===== config.mk =====
export PLATFORM = ihp-sg13g2
export DESIGN_NAME = rob_read_arbiter
export DESIGN_NICKNAME = d
export VERILOG_FILES = /design/src/rtl/rob_read_arbiter.sv
export SDC_FILE = /design/constraint.sdc
export NUM_CORES = 1
export LEC_CHECK = 0
export BUFFER_PORTS_ARGS = -buffer_cell sg13g2_buf_2
export CAP_MARGIN = 20
export CORE_MARGIN = 17
export CORE_UTILIZATION = 30
export DETAILED_ROUTE_END_ITERATION = 10
export HOLD_SLACK_MARGIN = 0.02
export REMOVE_ABC_BUFFERS = 1
export SLEW_MARGIN = 20
export SYNTH_ARGS = -nofsm -noshare
export SYNTH_HDL_FRONTEND = slang
export SYNTH_SLANG_ARGS = --single-unit

===== constraint.sdc =====
create_clock -name clk -period 1.9 [get_ports clk]
set_input_delay 0.19 -clock clk [delete_from_list [all_inputs] [get_ports clk]]
set_output_delay 0.19 -clock clk [all_outputs]
set_load 0.01 [all_outputs]

===== src/rtl/rob_read_arbiter.sv =====
// rob_read_arbiter: round-robin AR arbiter in front of the reorder buffer.
// Serialises upstream AR requests onto one AR port, remembers the grant
// order in a small FIFO and routes each in-order R beat back to its owner.
module rob_read_arbiter #(
    parameter int DATA_WIDTH = 8,
    parameter int NUM_REQ    = 2,
    parameter int DEPTH      = 16
) (
    input  logic                    clk,
    input  logic                    rst_n,
    // upstream requesters
    input  logic [4*NUM_REQ-1:0]    u_arid_i,
    input  logic [NUM_REQ-1:0]      u_arvalid_i,
    output logic [NUM_REQ-1:0]      u_arready_o,
    output logic [DATA_WIDTH-1:0]   u_rdata_o,
    output logic [3:0]              u_rid_o,
    output logic [NUM_REQ-1:0]      u_rvalid_o,
    input  logic [NUM_REQ-1:0]      u_rready_i,
    // reorder buffer slave port
    output logic [3:0]              m_arid_o,
    output logic                    m_arvalid_o,
    input  logic                    m_arready_i,
    input  logic [DATA_WIDTH-1:0]   m_rdata_i,
    input  logic [3:0]              m_rid_i,
    input  logic                    m_rvalid_i,
    output logic                    m_rready_o,
    // status
    output logic [4:0]              out_cnt_o,
    output logic                    err_o
);

    localparam int IDX_W = (NUM_REQ > 1) ? $clog2(NUM_REQ) : 1;
    localparam int PTR_W = (DEPTH > 1) ? $clog2(DEPTH) : 1;

    typedef enum logic {
        IDLE  = 1'b0,
        GRANT = 1'b1
    } state_t;

    // One order-FIFO entry: who asked, and with which ID.
    typedef struct packed {
        logic [IDX_W-1:0] idx;
        logic [3:0]       id;
    } entry_t;

    state_t             state_q, state_d;
    logic [IDX_W-1:0]   grant_q, grant_d;
    logic [3:0]         arid_q, arid_d;
    logic [IDX_W-1:0]   rr_ptr_q, rr_ptr_d;
    logic [PTR_W-1:0]   wr_ptr_q, wr_ptr_d;
    logic [PTR_W-1:0]   rd_ptr_q, rd_ptr_d;
    logic [4:0]         cnt_q, cnt_d;
    logic               err_q, err_d;
    entry_t             mem_q [DEPTH];

    logic               pick_found;
    logic [IDX_W-1:0]   pick_idx;
    logic [IDX_W-1:0]   cand;
    logic               push;
    logic               pop;
    logic               empty;
    logic               full;
    entry_t             head;

    assign empty = (cnt_q == 5'd0);
    assign full  = (cnt_q == 5'(DEPTH));
    assign head  = mem_q[rd_ptr_q];

    // Round-robin search: first valid requester above rr_ptr, wrapping.
    // NOTE: every signal written in an always_comb gets a default before any
    // branch; a path that leaves one unassigned would infer a latch.
    always_comb begin
        pick_found = 1'b0;
        pick_idx   = rr_ptr_q;
        cand       = rr_ptr_q;
        for (int i = 1; i <= NUM_REQ; i++) begin
            cand = IDX_W'((int'(rr_ptr_q) + i) % NUM_REQ);
            if (!pick_found && u_arvalid_i[cand]) begin
                pick_found = 1'b1;
                pick_idx   = cand;
            end
        end
    end

    // AR FSM next-state and AR-side outputs.
    always_comb begin
        state_d     = state_q;
        grant_d     = grant_q;
        arid_d      = arid_q;
        rr_ptr_d    = rr_ptr_q;
        push        = 1'b0;
        m_arvalid_o = 1'b0;
        u_arready_o = '0;
        unique case (state_q)
            IDLE: begin
                // registered count only: a same-cycle pop does not unblock
                if (pick_found && !full) begin
                    grant_d = pick_idx;
                    arid_d  = u_arid_i[{pick_idx, 2'b00} +: 4];
                    state_d = GRANT;
                end
            end
            GRANT: begin
                m_arvalid_o          = 1'b1;
                u_arready_o[grant_q] = m_arready_i;
                if (m_arready_i) begin
                    push     = 1'b1;
                    rr_ptr_d = grant_q;
                    state_d  = IDLE;
                end
            end
            default: state_d = IDLE;
        endcase
    end

    assign m_arid_o = arid_q;

    // R steering from the FIFO head; data and ID always pass straight through.
    always_comb begin
        u_rvalid_o = '0;
        m_rready_o = 1'b0;
        if (!empty) begin
            u_rvalid_o[head.idx] = m_rvalid_i;
            m_rready_o           = u_rready_i[head.idx];
        end
    end

    assign u_rdata_o = m_rdata_i;
    assign u_rid_o   = m_rid_i;
    assign pop       = m_rvalid_i & m_rready_o;

    // FIFO pointers, occupancy count and sticky protocol error.
    always_comb begin
        wr_ptr_d = wr_ptr_q;
        rd_ptr_d = rd_ptr_q;
        cnt_d    = cnt_q;
        if (push) wr_ptr_d = wr_ptr_q + PTR_W'(1);
        if (pop)  rd_ptr_d = rd_ptr_q + PTR_W'(1);
        unique case ({push, pop})
            2'b10:   cnt_d = cnt_q + 5'd1;
            2'b01:   cnt_d = cnt_q - 5'd1;
            default: cnt_d = cnt_q;
        endcase
        err_d = err_q
              | (m_rvalid_i & empty)
              | (pop & (m_rid_i != head.id));
    end

    assign out_cnt_o = cnt_q;
    assign err_o     = err_q;

    // Control state registers, all cleared by reset.
    // NOTE: sequential state uses non-blocking assignments so every flop
    // samples its _d value from before this edge.
    always_ff @(posedge clk or negedge rst_n) begin
        if (!rst_n) begin
            state_q  <= IDLE;
            grant_q  <= '0;
            arid_q   <= '0;
            rr_ptr_q <= IDX_W'(NUM_REQ - 1);
            wr_ptr_q <= '0;
            rd_ptr_q <= '0;
            cnt_q    <= '0;
            err_q    <= 1'b0;
        end else begin
            state_q  <= state_d;
            grant_q  <= grant_d;
            arid_q   <= arid_d;
            rr_ptr_q <= rr_ptr_d;
            wr_ptr_q <= wr_ptr_d;
            rd_ptr_q <= rd_ptr_d;
            cnt_q    <= cnt_d;
            err_q    <= err_d;
        end
    end

    // Order FIFO storage.
    // NOTE: the storage array has no reset; the count and pointers decide
    // which entries are live, so stale contents are never observed.
    always_ff @(posedge clk) begin
        if (push) mem_q[wr_ptr_q] <= '{idx: grant_q, id: arid_q};
    end

endmodule


==> summary.md <==
| Metric | Value |
|---|---|
| Clock tree buffer depth | `2` |
| Combinational fraction of design power | `26.8%` |
| Total Wirelength | `~15,000 microns` |
| Core outline area | `29,310 sq um` |
| Worst Hold Launch | `m_rvalid_i` |
| Pre-CTS WS | `approximately 0.021 ns` |
| Fraction of layout cells with a size suffix above 1 | `about an eighth` |
| Sequential power share | `between 50% and 60%` |
| Combinational family with the most area after synthesis | `multiplexers` |
| DR DRC count | `0` |
| Net Sw Frac | `23.58%` |
| Crit-path cells | `mux4_1 > mux2_1 > mux2_2 > mux2_2 > nor2b_1 > buf_2` |
| Vias in the first global route | `~3,300` |
| Top post-synthesis cells by area | `dfrbpq_1 55%, mux2_1 19%, mux4_1 7.7%` |
| Max-fanout violation count | `1` |
| Post-route antenna net violation count | `0` |
| Yosys reg bits | `101` |
| Worst Tran Pin Value | `0.4357 ns` |
| R2r worst-path depth | `8` |
| Global-route wire length before repair | `23,650 microns` |
| # Taps | `0` |
| Largest net degree at the start of global routing | `17` |
| Status | `complete, but fails checks` |
| Remaining global-route overflow | `0` |
| Final setup TNS | `0 ns` |
| Period utilization | `a little over nine tenths` |
| Final Hold Fails | `0` |
| Net Switching | `2.126 mW` |
| P per Cell Area | `851.3 nW/um^2` |
| Max-slew violation count | `0` |
| Yosys top cell area share | `around 55%` |
| Clk root buf | `buf_8` |
| Ys flop type | `dfrbpq_1` |
| Initial drt markers | `around 150` |
| Die height | `206.8 microns` |
| WS Path Type | `register to output pin` |
| Setup ws final | `0.1195 ns` |
| Total power | `9.017 mW` |
| Clock latency on the worst-skew pair | `0.30 ns` |
| Area grow syn2layout | `18.30%` |
| CTS H-tree lvls | `4` |
| Worst Hold Depth | `3` |
| Crit-path most repeated cell | `mux2_2` |
| Area leader, netlist | `dfrbpq_1` |
| Maximum VDD drop | `37.29 mV` |
| Leakage power | `between 1000 and 1500 nW` |
| Std cell rows | `between 40 and 50` |
| Input/output buffers | `39` |
| Clock transition at the registers of the reported paths | `approximately 0.030 ns` |
| DPL Wire Length | `around 12,000 microns` |
| Antenna Cells | `0` |
| Post-synthesis xor/xnor area fraction | `2.594%` |
| Area occupied by multi-input gates | `approximately 3600 sq um` |
| Syn Area/Cell | `23.32 sq um` |
| Hold buffer count at cts | `0` |
| Number of synthesis warnings | `1` |
| Die X | `206.8 microns` |
| Vias/cell | `5.977` |
| Crit-path max cell delay | `0.32 ns` |
| Final design utilization | `36.14%` |
| Fill count | `1,798` |
| Slew HR | `just over 80%` |
| Clock Skews | `0.01408 ns` |
| Cell Area, Synth | `between 8000 and 9000 sq um` |
| Library cells used by synthesis | `29` |
| Post-synthesis mux area share | `26.75%` |
| Total global-route track usage | `5.018%` |
| Area fraction in compound gates after synthesis | `3.343%` |
| Critical-path top delay cell | `dfrbpq_1` |
| Initial core utilization | `30.55%` |
| Total Nets Final | `542` |
| Most frequent cell after synthesis | `dfrbpq_1` |
| Io pins | `56` |
| F_max | `561.6 MHz` |
| Via count | `3,126` |
| FF+latch area | `~4900 sq um` |
| Power Internal | `6.890 mW` |
| Register area share after synthesis | `a little under three fifths` |
| Arr. time, crit path | `approximately 1.6 ns` |
| Num CTS Buffers | `17` |
| CTS tree | `done` |
| Initial antenna violation count | `0` |
| Clock network fraction of design power | `21.2%` |
| Total of max-cap violations | `0` |
| Routability Congestion | `0.5037` |
| Final setup vio count | `0` |
| R2r startpoint | `rd_ptr_q[2]` |
| Clock period minus final worst setup slack | `around 1.8 ns` |
| RSZ-0062 raised after global routing | `no` |
| Synth Instances | `roughly 380` |
| Reg2reg end | `rd_ptr_q[2]` |
| Worst-path fanout max | `6` |
| DR pass1 iterations | `4` |
| CP startpoint kind | `register` |
| Setup slack, reg-to-reg | `0.15 ns` |
| WL/cell | `29.60 microns` |
| Area of the die | `~43,000 sq um` |
| Simple-Gate Fraction of Synth Area | `approximately 7.4%` |
| Worst setup EP type | `output pin` |
| Hold crit path type | `input pin to register` |
| Critical Path RT | `between 1.5 and 2 ns` |
| Hold path endpoint | `err_o` |
| Clk sink count | `about 100` |
| Failing checks | `max-fanout violations` |
| Top cells by count, synth | `101 x dfrbpq_1, 92 x mux2_1, 36 x buf_1` |
-- power groups by stage --
stage,clock [mW],combinational [mW],sequential (mW)
5_1_grt,2.01,2.64,4.78
2_1_floorplan,0,1.63,4.72
4_1_cts,1.94,2.44,4.70
6_report,1.92,2.42,4.68
3_5_place_dp,0,2.41,4.72
3_3_place_gp,0,2.36,4.68
-- worst max-delay path by stage --
stage	from	endpoint	slack (ns)	cells past startpoint
after global routing	rd_ptr_q[2]	m_rready_o	0.03	6
after global placement	rd_ptr_q[1]	err_o	0.05	8
final	rd_ptr_q[2]	m_rready_o	0.12	6
after CTS	rd_ptr_q[1]	err_o	0.004	8
after floorplan	rd_ptr_q[2]	out_cnt_o[4]	0.20	7
after detailed placement	rd_ptr_q[1]	err_o	0.02	8
-- metal layers --
metal | wire length, microns | GRT usage (%) | vias to the layer above
Metal1 | - | - | 1635
Metal2 | 8399 | 12.31 | 1430
Metal3 | 6740 | 8.178 | 61
Metal4 | 343 | 0 | 0
Metal5 | 0 | 0 | -
-- layout by cell type (no fill, tap or decap) --
master,synthesis,layout
nand4_1,1,1
tiehi,1,80
nand2b_1,8,8
buf_16,1,16
mux2_1,92,92
nor4_2,2,3
buf_2,7,44
mux4_1,18,18
buf_8,1,1
nand3_1,6,6
nor3_1,2,2
or2_1,2,2
nor2_1,21,21
buf_1,36,33
xnor2_1,10,10
nor2b_1,11,11
a21oi_1,15,15
a21o_1,1,1
inv_1,3,14
o21ai_1,11,11
a221oi_1,2,2
nand3b_1,1,1
a22oi_1,2,2
xor2_1,6,6
dfrbpq_1,101,101
mux2_2,2,2
nand2_1,11,11
and2_1,5,5
nor4_1,5,4
-- layout make-up --
type                       instances  share of cell area (%)
sequential                       101                   46.71
multi-input combinational        234                   33.98
clock buffer                      17                   7.074
timing repair buffer              77                   6.029
tie                               80                   5.481
clock inverter                    11                  0.5653
inverter                           3                  0.1542
-- flip-flops by register name, summed over array words and instances, names as in the netlist --
| register | flops |
|---|---|
| state_q | 1 |
| mem_q | 80 |
| m_arid_o | 4 |
| err_o | 1 |
| wr_ptr_q | 4 |
| out_cnt_o | 5 |
| grant_q | 1 |
| rd_ptr_q | 4 |
| rr_ptr_q | 1 |
-- stage by stage --
stage | hold slack [ns] | instance area, sq um | std cells
2_1_floorplan | 0.2863 | 9134 | 418
3_3_place_gp | 0.2971 | 9769 | 495
3_5_place_dp | 0.2976 | 9769 | 495
4_1_cts | 0.05371 | 10580 | 523
5_1_grt | 0.05169 | 10590 | 523
6_report | 0.07438 | 10590 | 523
-- critical path: cells and delay by family, from the launching register on --
kind                   cells  cell delay [ns]
multiplexers               4             0.75
flip-flops                 1             0.32
AND/OR/NAND/NOR            1             0.12
buffers and inverters      1             0.10
-- logic make-up (layout without fill, tap and decap cells) --
logic type	count (synthesis)	count (layout)
and+or+nand+nor	75	75
xor gates and xnor gates	16	16
muxes	112	112
buffers and inverters	48	108
DFF	101	101
other	1	80
AOI/OAI and AO/OA	31	31
-- what timing repair did --
item                       CTS  global route
setup endpoints to repair    0             1
setup buffers                0             0
resized for setup            0             3
Power figures use the tool's default switching activity.
